## config.mk

```make
export PLATFORM = asap7
export DESIGN_NAME = scpad_req_arbiter
export DESIGN_NICKNAME = d
export VERILOG_FILES = /design/src/rtl/scpad_req_arbiter.sv
export SDC_FILE = /design/constraint.sdc
export NUM_CORES = 1
export LEC_CHECK = 0
export BUFFER_PORTS_ARGS = -buffer_cell BUFx2_ASAP7_75t_R
export CAP_MARGIN = 15
export CORE_MARGIN = 0.5
export CORE_UTILIZATION = 30
export CORNER = BC
export DETAILED_ROUTE_END_ITERATION = 6
export PLACE_DENSITY = 0.66
export SYNTH_ARGS = -nofsm -noshare
export SYNTH_HDL_FRONTEND = slang
export SYNTH_SLANG_ARGS = --single-unit
export TNS_END_PERCENT = 50
```

## constraint.sdc

```tcl
# times in ps, capacitances in fF
create_clock -name clk -period 260 [get_ports clk]
set_input_delay 39 -clock clk [delete_from_list [all_inputs] [get_ports clk]]
set_output_delay 39 -clock clk [all_outputs]
set_load 0.5 [all_outputs]
```

## src/rtl/scpad_req_arbiter.sv

```systemverilog
// scpad_req_arbiter: FE/BE scratchpad request arbiter with starvation guard, outstanding-request order FIFO and response routing
// Ports: clk, rst (async, active-high)
//   fe_req_valid/fe_req/fe_req_ready, be_req_valid/be_req/be_req_ready : requester handshakes
//   sel_req/sel_req_ready : registered request to datapath
//   sel_res : datapath response; fe_res/be_res : routed registered responses
//   order_err : sticky response-ordering error
package scpad_pkg;
  localparam int DW = 32;
  localparam int XW = 4;
  typedef enum logic {SRC_FE = 1'b0, SRC_BE = 1'b1} src_e;
  typedef struct packed {
    logic          write;
    logic [XW-1:0] xbar;
    logic [DW-1:0] wdata;
  } req_t;
  typedef struct packed {
    logic          valid;
    logic          write;
    logic [XW-1:0] xbar;
    logic [DW-1:0] wdata;
    src_e          src;
  } sel_req_t;
  typedef struct packed {
    logic          valid;
    logic          write;
    src_e          src;
    logic [DW-1:0] rdata;
  } sel_res_t;
  typedef struct packed {
    logic          valid;
    logic          write;
    logic [DW-1:0] rdata;
  } res_t;
endpackage

module scpad_req_arbiter
  import scpad_pkg::*;
#(
  parameter int STARVE_LIMIT    = 4,
  parameter int OUTSTANDING_MAX = 8
) (
  input  logic     clk,
  input  logic     rst,
  input  logic     fe_req_valid,
  input  req_t     fe_req,
  output logic     fe_req_ready,
  input  logic     be_req_valid,
  input  req_t     be_req,
  output logic     be_req_ready,
  output sel_req_t sel_req,
  input  logic     sel_req_ready,
  input  sel_res_t sel_res,
  output res_t     fe_res,
  output res_t     be_res,
  output logic     order_err
);
  localparam int PW = OUTSTANDING_MAX > 1 ? $clog2(OUTSTANDING_MAX) : 1;
  localparam int CW = $clog2(OUTSTANDING_MAX + 1);
  localparam int SW = $clog2(STARVE_LIMIT + 1);
  logic [SW-1:0] r_starve;
  src_e          r_fifo [OUTSTANDING_MAX];
  logic [PW-1:0] r_wp, r_rp;
  logic [CW-1:0] r_cnt;
  logic [CW:0]   w_total;
  logic          w_pop, w_issue, w_free, w_starved, w_fe_win, w_load, w_mis;
  req_t          w_win;
  sel_req_t      w_sel_nxt;
  res_t          w_fe_nxt, w_be_nxt;
  function automatic logic [PW-1:0] nxt(input logic [PW-1:0] p);
    return (p == PW'(OUTSTANDING_MAX - 1)) ? '0 : p + 1'b1;
  endfunction
  assign w_total   = {1'b0, r_cnt} + (CW+1)'(sel_req.valid);
  assign w_pop     = sel_res.valid & (r_cnt != '0);
  assign w_issue   = sel_req.valid & sel_req_ready;
  // A same-cycle response pop frees a slot, so it can admit a load even at the limit
  assign w_free    = (!sel_req.valid | sel_req_ready) &
                     ((w_total < (CW+1)'(OUTSTANDING_MAX)) | w_pop);
  assign w_starved = r_starve == SW'(STARVE_LIMIT);
  assign w_fe_win  = fe_req_valid & (!be_req_valid | w_starved);
  assign w_load    = w_free & (fe_req_valid | be_req_valid) & !rst;
  assign fe_req_ready = w_load & w_fe_win;
  assign be_req_ready = w_load & !w_fe_win;
  assign w_mis     = sel_res.valid & ((r_cnt == '0) | (sel_res.src != r_fifo[r_rp]));
  always_comb begin
    w_win     = w_fe_win ? fe_req : be_req;
    w_sel_nxt = w_load ? '{1'b1, w_win.write, w_win.xbar, w_win.wdata, w_fe_win ? SRC_FE : SRC_BE}
              : sel_req_ready ? '0 : sel_req;
    w_fe_nxt  = (sel_res.valid && sel_res.src == SRC_FE) ? '{1'b1, sel_res.write, sel_res.rdata} : '0;
    w_be_nxt  = (sel_res.valid && sel_res.src == SRC_BE) ? '{1'b1, sel_res.write, sel_res.rdata} : '0;
  end
  always_ff @(posedge clk or posedge rst) begin
    if (rst) begin
      sel_req   <= '0;
      fe_res    <= '0;
      be_res    <= '0;
      order_err <= 1'b0;
      r_starve  <= '0;
      r_wp      <= '0;
      r_rp      <= '0;
      r_cnt     <= '0;
    end else begin
      sel_req   <= w_sel_nxt;
      fe_res    <= w_fe_nxt;
      be_res    <= w_be_nxt;
      order_err <= order_err | w_mis;
      if (be_req_ready && fe_req_valid) r_starve <= w_starved ? r_starve : r_starve + 1'b1;
      else if (fe_req_ready || !fe_req_valid) r_starve <= '0;
      if (w_issue) r_wp <= nxt(r_wp);
      if (w_pop) r_rp <= nxt(r_rp);
      r_cnt <= r_cnt + CW'(w_issue) - CW'(w_pop);
    end
  end
  always_ff @(posedge clk) begin
    if (w_issue) r_fifo[r_wp] <= sel_req.src;
  end
endmodule

```

Word level (Yosys, flattened, before mapping)
Memory sizes are Yosys's and may differ from the RTL's.
Index checks and enable logic that the tools add are counted.
{"block": "word_totals", "input_bits": 114, "mem_count": 1, "wordCells": 72, "mem_bits_rw": 8, "reg_bits": 121}
{"block": "classes", "n_bitwise": 16, "muxes": 13, "order_cmp": 1, "n_addsub": 6, "eq_ne": 5, "reduce_logical": 14}
{"memory": "r_fifo", "depth": 8, "word_bits": 1, "rd": 1, "rd_clocked_by_memory_dff": 0, "write_ports": 1, "line": "61", "source": "src_e r_fifo [OUTSTANDING_MAX];"}
{"operator": "39-bit 2-to-1 mux", "count": 2}
{"operator": "34-bit 2-to-1 mux", "count": 2}
{"operator": "37-bit 2-to-1 mux", "count": 1}
{"operator": "3-bit 2-to-1 mux", "count": 5}
{"operator": "3-bit by 1-bit adder with 3-bit output, second input constant", "count": 3}
{"operator": "1-bit bitwise AND", "count": 9}
{"operator": "3-bit equality test, second input constant", "count": 3}
{"operator": "1-bit OR", "count": 6}
{"operator": "4-bit by 1-bit adder with 5-bit output", "count": 1}
{"operator": "1-bit logical NOT", "count": 5}
{"operator": "5-bit by 4-bit < comparator with 1-bit output, second input constant", "count": 1}
{"operator": "4-bit by 1-bit adder with 4-bit output", "count": 1}
{"operator": "4-bit logical NOT", "count": 1}
{"operator": "2-bit nonzero test", "count": 2}
{"operator": "4-bit nonzero test", "count": 1}
{"operator": "4-bit by 1-bit subtractor with 4-bit output", "count": 1}
{"operator": "1-bit logical AND", "count": 3}
{"operator": "1-bit 2-to-1 mux", "count": 3}
{"operator": "2-bit != test, second input constant", "count": 1}
{"operator": "2-bit AND reduction", "count": 1}
{"operator": "1-bit logical OR", "count": 1}
{"operator": "1-bit != test", "count": 1}
{"operator": "1-bit inverter", "count": 1}

Logic depth before layout (Yosys ltp)
Gate-level depths: netlist of the first run.
{"block": "depth", "depth_word": 10, "mapped_depth": 8, "mapped_depth_nobuf": 7}

Worst setup path after synthesis of the first run
Ideal clock, no wire load.
{"block": "synth_timing", "path_type": "flip-flop to flip-flop", "startpoint": "register r_cnt[0]", "endpoint": "register r_cnt[2]", "arrival_time_ps": 199.4, "required_time_ps": 245.3, "path_buffers": 0, "setup_time_ps": 14.7, "slack_ps": 45.9, "path_stages_with_launch": 8, "cell_sequence": "DFFASRHQNx1 AND3x1 AO21x1 XNOR2x2 NAND2x1 FAx1 XNOR2x2 XNOR2x2"}
{"block": "synth_via", "elab_chain_cells": 3}
{"element": "from (decl)", "line": "63", "source": "logic [CW-1:0] r_cnt;"}
{"element": "from (signal assigned)", "line": "110", "source": "r_cnt <= r_cnt + CW'(w_issue) - CW'(w_pop);"}
{"element": "branches (longest 2 deep; another with 4-bit by 1-bit adder with 4-bit output)"}
{"element": "4-bit by 1-bit subtractor with 4-bit output *", "line": "110"}
Every way passes the cells marked *.
A chain may end at the register's enable or synchronous reset.

Final worst setup path of the first run
{"block": "layout_timing", "startpoint": "register sel_req[38] (netlist bit)", "endpoint": "output be_req_ready"}
{"block": "layout_via", "elab_chain_cells": 7}
{"element": "from (decl)", "line": "50", "source": "output sel_req_t sel_req,"}
{"element": "from (signal assigned)", "line": "102", "source": "sel_req <= w_sel_nxt;"}
{"element": "4-bit by 1-bit adder with 5-bit output", "line": "72", "source": "assign w_total = {1'b0, r_cnt} + (CW+1)'(sel_req.valid);"}
{"element": "5-bit by 4-bit < comparator with 1-bit output", "line": "77", "source": "((w_total < (CW+1)'(OUTSTANDING_MAX)) | w_pop);"}
{"element": "1-bit OR", "line": "77"}
{"element": "1-bit bitwise AND *", "line": "76", "source": "assign w_free = (!sel_req.valid | sel_req_ready) &"}
{"element": "1-bit bitwise AND * (2 in series)", "line": "80", "source": "assign w_load = w_free & (fe_req_valid | be_req_valid) & !rst;"}
{"element": "1-bit bitwise AND *", "line": "82", "source": "assign be_req_ready = w_load & !w_fe_win;"}
{"element": "to (decl)", "line": "49", "source": "output logic be_req_ready,"}
Mark *: on every way between the ends. The rest lies on a longest branch, timed or not.

==> impl_metrics.env, run 1 <==
export IMPL_startpoint="sel_req[38]"
export IMPL_drt_first_iter_violations=185
export IMPL_power_density_nw_per_um2=19100
export IMPL_final_hold_slack_ps=-0.223
export IMPL_final_nets=1097
export IMPL_grt_remaining_overflow=0
export IMPL_yosys_cell_types_count=33
export IMPL_timing_fmax_ghz=3.96
export IMPL_grt_pass1_vias=6383
export IMPL_rsz_0062_raised_after_global_routing="true"
export IMPL_clock_tree_htree_level_count=4
export IMPL_final_setup_violations=0
export IMPL_ys_top_cells_by_area="DFFASRHQNx1, AO222x2, AND3x1"
export IMPL_grt_usage=0.0793
export IMPL_failed_checks="hold timing"
export IMPL_route_detailed_drc=0
export IMPL_tritoncts="built"
export IMPL_reg2reg_to="sel_req[23]"
export IMPL_drv_slew=0
export IMPL_crit_fanout=19
export IMPL_setup_worst_path_class="reg2out"
export IMPL_worst_path_largest_cell_delay_ps=48
export IMPL_report_final_hold_viol_count=1
export IMPL_hpwl_um=1300
export IMPL_grt_first_pass_wirelength_um=3070
export IMPL_route_detailed_wl_per_inst_um=1.73
export IMPL_clock_tree_buffer_depth=2
export IMPL_yosys_most_used_dff="DFFASRHQNx1"
export IMPL_row_count=59
export IMPL_synth_most_common_cell="INVx1"
export IMPL_reg2reg_slack_ps=25
export IMPL_layout_core_utilization=0.464
export IMPL_cts_reportedPaths_clkPinSlew_ps=12
export IMPL_post_synth_most_frequent_cells="INVx1, DFFASRHQNx1, AND3x1, AO222x2, BUFx2"
export IMPL_data_arrival_time_at_the_worst_slack_endpoint_ps=214
export IMPL_crit_path_top_delay_cell="DFFASRHQNx1"
export IMPL_post_drt_via_cell_ratio=5.87
export IMPL_post_synthesis_instance_area_um2=79.1
export IMPL_synthDominantCellAreaShare=0.580
export IMPL_power_leakage_uw=0.0561
export IMPL_clock_sinks=129
export IMPL_numCtsBuffers=17
export IMPL_crit_end="be_req_ready"
export IMPL_synthesis_area_per_instance_um2=0.164
export IMPL_num_vias=6535
export IMPL_reg2reg_depth=8
export IMPL_maxCapViolations=0
export IMPL_finalWeightedCongestion=0.541
export IMPL_buffer_ports_inserted=223
export IMPL_insertion_delay_ps=62
export IMPL_grt_start_max_net_pins=71
export IMPL_register_bit_total_from_synthesis=129
export IMPL_fp_dieW_um=17.2
export IMPL_ys_seq_area_frac=0.609
export IMPL_clock_skew_ps=4.33
export IMPL_peakVddDrop_mv=5.68
export IMPL_netlist_instances=483
export IMPL_top_level_ports=224
export IMPL_core_um2=257
export IMPL_worst_endpoint_required_ps=221
export IMPL_tightest_slew_ps=235
export IMPL_floorplan_die_area_um2=297
export IMPL_synthDominantAreaCellType="DFFASRHQNx1"
export IMPL_cts_root_buf="BUFx4"
export IMPL_antennaDiodeCount=0
export IMPL_cp_start_kind="register"
export IMPL_hold_path_class="in2async"
export IMPL_max_slew_margin=0.265
export IMPL_path_cells="OR4x1, NOR2x2, NOR3x2, BUFx12f, BUFx6f"
export IMPL_capturing_element_type_of_the_critical_path="output port"
export IMPL_fraction_of_final_layout_cells_with_drive_strength_greater_than_1=0.496
export IMPL_async_flop_share=0.938
export IMPL_floorplan_die_height_um=17.2
export IMPL_critical_path_reg2reg_startpoint="sel_req[38]"
export IMPL_ys_warn_count=1
export IMPL_wl_um=1920
export IMPL_finalWorstPathRequiredPeriod_ps=253
export IMPL_run_status="complete, but fails checks"
export IMPL_final_min_period_over_clock_period=0.971
export IMPL_effective_utilization_at_floorplan=0.308
export IMPL_detailedRoute_firstPassIterationCount=4
export IMPL_areaGrowthSynthToFinish_pct=51.0
export IMPL_ant_nets=0
## cells in the final DEF (no fill, tap or decap), drive strengths merged, types with 6 or more instances in the layout
cell type,Yosys,routed
AND2,13,14
OR3,8,8
INV,125,135
AOI21,7,7
NOR2,9,9
AO222,37,37
XNOR2,9,9
AND3,72,72
AO21,8,8
DFFHQN,8,8
DFFASRHQN,121,121
NAND2,6,6
TIEHI,1,121
BUF,29,410
## area by class of cell
type,instances,area [um^2]
Clock buffer,22,4.16
Clock inverter,10,0.889
Fill cell,1257,138
Inverter,125,5.50
Multi-Input combinational cell,200,23.0
Sequential cell,129,48.2
Tap cell,118,3.44
Tie cell,121,5.29
Timing Repair Buffer,388,28.9
## power breakdown
| part | switching (uW) | internal, uW |
|---|---|---|
| logic | 300 | 388 |
| clock network | 331 | 464 |
| registers | 85.5 | 707 |
## routing by layer
metal	vias to the layer above	GRT usage	wire [um]
M7	-	0	0
M3	440	0.158	934
M1	2472	-	-
M2	3495	0.175	709
M4	128	0.0288	185
M6	0	0	0
M5	0	0.0278	93
## logic make-up after synthesis
logic type / count (synthesis) / share of synthesized area
adder cells (fa/ha/maj): 1 / 0.00258
buffers and inverters: 154 / 0.103
XOR/XNOR: 9 / 0.0182
AO/OA/AOI/OAI: 67 / 0.124
flip-flops: 129 / 0.609
other: 1 / 0.000553
AND/OR/NAND/NOR: 122 / 0.142
## worst max-delay path, delay by kind of cell, from the launching register on
| kind | cells | cell delay [ps] |
|---|---|---|
| buf+inv | 2 | 33 |
| simple gates | 3 | 67 |
| flops | 1 | 48 |
## metrics by stage
step	total power (uW)	setup slack [ps]	std cells	instance area [um^2]	TNS, ps
after floorplan	1230	45.9	603	84.4	0
after global placement	1370	39.8	925	102	0
after detailed placement	1380	38.9	925	102	0
after CTS	2280	0.357	1107	119	0
after global routing	2340	-1.21	1113	119	-1.21
final	2280	7.43	1113	119	0
## how the worst min path moves through the flow
stage | startpoint | to | slack (ps) | depth (start not counted)
4_1_cts | sel_res[24] | fe_res[24] | 0.02 | 3
2_1_floorplan | r_fifo[0] | r_fifo[0] | 34 | 1
3_5_place_dp | r_fifo[0] | r_fifo[0] | 35 | 1
5_1_grt | rst | sel_req[3] | 0.7 | 2
3_3_place_gp | r_fifo[4] | r_fifo[4] | 35 | 1
6_report | rst | sel_req[3] | -0.2 | 2
## repair_timing
action / 4_1_cts / 5_1_grt
cloned: 2 / 0
pin swaps: 2 / 2
endpoints found under the hold margin: 105 / 3
hold buffers: 140 / 2
gates resized for setup: 6 / 1
endpoints found under the setup margin: 2 / 2
setup buffers: 8 / 4
## flip-flops by register name (all words and copies together) (netlist names)
signal     flops
r_fifo         8
r_starve       3
r_rp           3
sel_req       39
be_res        34
order_err      1
fe_res        34
r_cnt          4
r_wp           3
No activity file was read; power rests on OpenSTA's default activity.
==> run 2: changes to the inputs <==
--- a/config.mk
+++ b/config.mk
@@ -5,13 +5,14 @@
 export SDC_FILE = /design/constraint.sdc
 export NUM_CORES = 1
 export LEC_CHECK = 0
+export ABC_AREA = 1
 export BUFFER_PORTS_ARGS = -buffer_cell BUFx2_ASAP7_75t_R
 export CAP_MARGIN = 15
 export CORE_MARGIN = 0.5
 export CORE_UTILIZATION = 30
 export CORNER = BC
 export DETAILED_ROUTE_END_ITERATION = 6
-export PLACE_DENSITY = 0.66
+export PLACE_DENSITY = 0.65
 export SYNTH_ARGS = -nofsm -noshare
 export SYNTH_HDL_FRONTEND = slang
 export SYNTH_SLANG_ARGS = --single-unit
==> impl_metrics.env, run 2 <==
export IMPL_run_status="completed"
export IMPL_final_nets=1219
export IMPL_yosys_cell_types_count=24
export IMPL_post_synthesis_instance_area_um2=90.5
export IMPL_ant_nets=0
export IMPL_holdPathEnd="sel_req[20]"
export IMPL_route_detailed_wl_per_inst_um=1.55
export IMPL_cts_reportedPaths_clkPinSlew_ps=14
export IMPL_netlist_instances=655
export IMPL_antennaDiodeCount=0
export IMPL_power_leakage_uw=0.0630
export IMPL_maxCapViolations=0
export IMPL_async_flop_share=0.938
export IMPL_insertion_delay_ps=62
export IMPL_areaGrowthSynthToFinish_pct=41.2
export IMPL_worst_endpoint_required_ps=221
export IMPL_finalWeightedCongestion=0.545
export IMPL_m2_routed_wirelength_after_detailed_routing_um=773
export IMPL_fp_dieW_um=18.4
export IMPL_final_min_period_over_clock_period=0.963
export IMPL_cts_root_buf="BUFx4"
export IMPL_finalWorstPathRequiredPeriod_ps=250
export IMPL_ys_warn_count=1
export IMPL_row_count=64
export IMPL_top_level_ports=224
export IMPL_report_final_hold_viol_count=0
export IMPL_reg2reg_to="sel_req[35]"
export IMPL_num_fill_cells=1496
export IMPL_drv_slew=0
export IMPL_buffer_ports_inserted=223
export IMPL_hold_path_class="in2reg"
export IMPL_peakVddDrop_mv=4.78
export IMPL_clock_tree_htree_level_count=4
export IMPL_effective_utilization_at_floorplan=0.303
export IMPL_regMostFlops="sel_req"
export IMPL_grt_first_pass_wirelength_um=3090
export IMPL_fin_total_pwr_uw=2420
export IMPL_wl_um=1930
export IMPL_post_drt_via_cell_ratio=5.50
export IMPL_synth_most_common_cell="NAND2x1"
export IMPL_detailroute_wirelength_m3_um=864
export IMPL_synthDominantAreaCellType="DFFASRHQNx1"
export IMPL_reg2reg_depth=11
export IMPL_final_common_cell="BUFx2"
export IMPL_layout_core_utilization=0.428
export IMPL_min_delay_path_depth=4
export IMPL_post_synth_most_frequent_cells="NAND2x1, INVx1, DFFASRHQNx1, AND3x1, AO21x1"
export IMPL_clock_skew_ps=3.75
export IMPL_clock_tree_buffer_depth=2
export IMPL_final_setup_violations=0
export IMPL_tritoncts="built"
export IMPL_critical_path_reg2reg_startpoint="r_cnt[3]"
export IMPL_largest_register_ffs=39
export IMPL_ys_top_cells_by_area="DFFASRHQNx1, NAND2x1, AND3x1"
export IMPL_launch_point_of_the_worst_hold_path="fe_req[19]"
export IMPL_data_arrival_time_at_the_worst_slack_endpoint_ps=211
export IMPL_tightest_slew_ps=165
export IMPL_grt_usage=0.0704
export IMPL_reg2reg_slack_ps=30
export IMPL_clock_sinks=129
export IMPL_ys_seq_area_frac=0.533
export IMPL_detailedRoute_firstPassIterationCount=4
export IMPL_core_um2=299
export IMPL_setup_worst_path_class="reg2out"
export IMPL_num_vias=6842
export IMPL_grt_start_max_net_pins=122
export IMPL_hpwl_um=1360
export IMPL_power_density_nw_per_um2=19000
export IMPL_mostFrequentLayoutCells="BUFx2, NAND2x1, INVx1"
export IMPL_crit_fanout=19
export IMPL_capturing_element_type_of_the_critical_path="output port"
export IMPL_floorplan_die_area_um2=337
export IMPL_grt_remaining_overflow=0
export IMPL_synthDominantCellAreaShare=0.507
export IMPL_fraction_of_final_layout_cells_with_drive_strength_greater_than_1=0.358
export IMPL_cp_start_kind="register"
export IMPL_register_bit_total_from_synthesis=129
export IMPL_synthesis_area_per_instance_um2=0.138
export IMPL_top_regs="sel_req (39), be_res (34), fe_res (34)"
export IMPL_timing_fmax_ghz=3.99
export IMPL_route_detailed_drc=0
export IMPL_m4_wirelength_um=246
export IMPL_max_slew_margin=0.484
export IMPL_numCtsBuffers=17
export IMPL_floorplan_die_height_um=18.4
export IMPL_yosys_most_used_dff="DFFASRHQNx1"
export IMPL_grt_pass1_vias=6567
export IMPL_drt_first_iter_violations=145
==> run 2: through the flow <==
step	hold WS (ps)	setup WS (ps)	area (um^2)	cells	setup TNS [ps]
floorplan	35.9	16.9	95.8	775	0
global placement	37.2	37.6	114	1106	0
detailed placement	38.0	34.6	114	1106	0
CTS	0.0621	0.320	126	1226	0
global route	-0.0155	-0.110	128	1245	-0.110
finish	1.01	9.63	128	1245	0
==> run 2: cell type report <==
class,instances,area [um^2],share of cell area
timing repair buffer,344,25.8,0.202
sequential,129,48.2,0.377
clock buffer,20,4.07,0.0318
tap,128,3.73,0.0292
multi-input combinational,357,33.2,0.260
tie,121,5.29,0.0414
inverter,134,5.93,0.0464
clock inverter,12,1.57,0.0123
==> run 2: worst max-delay path: stages (launching register included) <==
cell,delay [ps]
DFFASRHQNx1,45
NAND2x1,15
OAI21x1,11
NAND2x1,18
BUFx12,25
AND2x2,19
BUFx2,14
==> run 2: cell families (layout without fill, tap and decap cells) <==
family / count (synthesis) / count (layout) / share of synthesized area
XOR/XNOR: 11 / 11 / 0.0195
flip-flops: 129 / 129 / 0.533
AO/OA/AOI/OAI: 73 / 73 / 0.0785
adder cells (fa/ha/maj): 1 / 1 / 0.00226
AND/OR/NAND/NOR: 272 / 272 / 0.266
other: 1 / 121 / 0.000483
buffers and inverters: 168 / 510 / 0.101
==> run 2: routing by layer <==
metal,part of all wire,track usage
M7,0,0
M6,0,0
M5,0.021,0.0182
M4,0.13,0.0351
M3,0.45,0.127
M2,0.40,0.168
==> run 2: how the worst max path moves through the flow <==
stage                           start            to  slack, ps  depth (start not counted)
after floorplan                   rst   sel_req[17]         17                          8
after global placement       r_cnt[0]   sel_req[25]         38                          9
after detailed placement     r_cnt[0]   sel_req[11]         35                          9
after CTS                 r_starve[0]  be_req_ready        0.3                          6
after global routing      r_starve[1]  be_req_ready       -0.1                          6
final                     r_starve[0]  be_req_ready         10                          6
==> run 2: power by group <==
group	total (uW)	internal, uW	switching [uW]
clock network	820	472	348
registers	814	717	97.6
logic	790	380	410
total	2420	1570	855
==> run 2: repair_timing <==
action / 4_1_cts / 5_1_grt
setup buffers: 5 / 3
gates cloned: 0 / 1
resized for setup: 2 / 2
hold buffers: 83 / 15
endpoints found under the setup margin: 2 / 2
hold endpoints to repair: 77 / 12
pin swaps: 1 / 1
==> run 3: changes to the inputs <==
--- a/config.mk
+++ b/config.mk
@@ -8,11 +8,12 @@
 export ABC_AREA = 1
 export BUFFER_PORTS_ARGS = -buffer_cell BUFx2_ASAP7_75t_R
 export CAP_MARGIN = 15
+export CORE_ASPECT_RATIO = 2
 export CORE_MARGIN = 0.5
-export CORE_UTILIZATION = 30
+export CORE_UTILIZATION = 47
 export CORNER = BC
 export DETAILED_ROUTE_END_ITERATION = 6
-export PLACE_DENSITY = 0.65
+export PLACE_DENSITY = 0.88
 export SYNTH_ARGS = -nofsm -noshare
 export SYNTH_HDL_FRONTEND = slang
 export SYNTH_SLANG_ARGS = --single-unit
==> impl_metrics.env, run 3 (synthesized netlist as in run 2, its figures left out) <==
export IMPL_run_status="completed"
export IMPL_hpwl_um=1350
export IMPL_regMostFlops="sel_req"
export IMPL_crit_cells=7
export IMPL_grt_pass1_vias=7036
export IMPL_post_drt_via_cell_ratio=5.77
export IMPL_critPathMostFrequentCell="NAND2x1"
export IMPL_totalNegativeSetupSlack_ps=0
export IMPL_ant_nets=0
export IMPL_top_regs="sel_req (39), be_res (34), fe_res (34)"
export IMPL_antennaDiodeCount=0
export IMPL_row_count=72
export IMPL_buffer_ports_inserted=223
export IMPL_final_hold_slack_ps=0.0704
export IMPL_clock_sinks=129
export IMPL_reg2reg_depth=11
export IMPL_floorplan_die_area_um2=223
export IMPL_peakVddDrop_mv=7.03
export IMPL_final_common_cell="BUFx2"
export IMPL_route_detailed_wl_per_inst_um=1.64
export IMPL_tightest_slew_ps=245
export IMPL_reg2reg_to="sel_req[24]"
export IMPL_finalWorstPathRequiredPeriod_ps=254
export IMPL_m2_routed_wirelength_after_detailed_routing_um=593
export IMPL_report_final_hold_viol_count=0
export IMPL_num_fill_cells=890
export IMPL_crit_fanout=18
export IMPL_route_detailed_drc=0
export IMPL_crit_path_top_delay_cell="DFFASRHQNx1"
export IMPL_numCtsBuffers=17
export IMPL_drv_slew=0
export IMPL_power_leakage_uw=0.0624
export IMPL_cts_reportedPaths_clkPinSlew_ps=12
export IMPL_worst_path_largest_cell_delay_ps=46
export IMPL_grt_remaining_overflow=0
export IMPL_effective_utilization_at_floorplan=0.479
export IMPL_critical_path_top_delay_family="simple AND/OR/NAND/NOR gates"
export IMPL_placedInstanceArea_um2=114
export IMPL_hold_path_class="in2async"
export IMPL_largest_register_ffs=39
export IMPL_power_density_nw_per_um2=18700
export IMPL_path_cells="NAND2x1, OAI21x1, NAND2x1, INVx1, BUFx6f, AND2x2, BUFx2"
export IMPL_tritoncts="built"
export IMPL_reg2reg_slack_ps=9
export IMPL_crit_end="fe_req_ready"
export IMPL_clock_tree_buffer_depth=2
export IMPL_grt_start_max_net_pins=122
export IMPL_clock_tree_htree_level_count=4
export IMPL_drt_first_iter_violations=195
export IMPL_worst_endpoint_required_ps=221
export IMPL_timing_fmax_ghz=3.94
export IMPL_cts_root_buf="BUFx4"
export IMPL_startpoint="r_starve[1]"
export IMPL_finalWeightedCongestion=0.549
export IMPL_data_arrival_time_at_the_worst_slack_endpoint_ps=215
export IMPL_capturing_element_type_of_the_critical_path="output port"
export IMPL_mostFrequentLayoutCells="BUFx2, NAND2x1, INVx1"
export IMPL_top_level_ports=224
export IMPL_fraction_of_final_layout_cells_with_drive_strength_greater_than_1=0.356
export IMPL_num_vias=7254
export IMPL_critical_path_reg2reg_startpoint="r_cnt[1]"
export IMPL_fp_dieW_um=10.8
export IMPL_wl_um=2060
export IMPL_clock_skew_ps=4.45
export IMPL_cp_start_kind="register"
export IMPL_path_buf_inv=3
export IMPL_final_nets=1215
export IMPL_insertion_delay_ps=63
export IMPL_grt_usage=0.111
export IMPL_setup_worst_path_class="reg2out"
export IMPL_fin_total_pwr_uw=2410
export IMPL_areaGrowthSynthToFinish_pct=42.5
export IMPL_floorplan_die_height_um=20.6
export IMPL_final_cell_area_um2=129
export IMPL_layout_core_utilization=0.682
export IMPL_m4_wirelength_um=304
export IMPL_detailroute_wirelength_m3_um=1070
export IMPL_core_um2=189
export IMPL_rsz_0062_raised_after_global_routing="true"
export IMPL_grt_first_pass_wirelength_um=3160
export IMPL_final_setup_violations=0
export IMPL_maxCapViolations=0
export IMPL_final_min_period_over_clock_period=0.976
export IMPL_max_slew_margin=0.233
export IMPL_detailedRoute_firstPassIterationCount=4
-- run 3: report_power, final --
group          total, uW  switching, uW  internal (uW)
combinational        802            423            379
sequential           807           90.4            717
clock                798            385            412
total               2410            899           1510
-- run 3: stage by stage --
stage	std cells	setup WS, ps
3_5_place_dp	1119	22.2
4_1_cts	1224	1.42
6_report	1257	6.16
5_1_grt	1257	-2.65
2_1_floorplan	775	16.9
3_3_place_gp	1119	29.5
-- run 3: worst register-to-register path, stage delays in order (launching register included) --
cell and delay, ps:
DFFASRHQNx1 43, BUFx3 18, NAND2x2 14, OAI21x1 13, INVx2 7, OAI21x1 11, NOR2x2 11, BUFx3 19
INVx2 35, AO21x1 45, BUFx2 14, NAND2x1 7
-- run 3: layout make-up --
class,count,area (um^2),share of cell area
clock buffers,17,3.37,0.0261
clock inverters,15,3.30,0.0256
inverters,134,5.93,0.0460
multi-input cells,357,33.2,0.258
flip-flops and latches,129,48.2,0.374
well taps,144,4.20,0.0326
tie cells,121,5.29,0.0410
repair buffers,340,25.4,0.197
-- run 3: timing repair --
item                       CTS  global route
setup endpoints to repair    2             2
hold endpoints to repair    67            24
setup buffers                7             0
pin swaps                    1             0
resized for setup            2             3
hold buffers                66            33
-- run 3: how the worst min path moves through the flow --
stage,endpoint,depth (start not counted)
finish,sel_req[36],3
global route,sel_req[18],4
CTS,be_res[15],3
detailed placement,order_err,1
global placement,order_err,1
floorplan,order_err,1
-- run 3: layer usage --
metal | global-route usage | share of wire | vias up
M7 | 0 | 0 | -
M3 | 0.235 | 0.52 | 632
M4 | 0.0397 | 0.15 | 113
M5 | 0.0361 | 0.043 | 0
M6 | 0 | 0 | 0
M2 | 0.230 | 0.29 | 3785
M1 | - | - | 2724
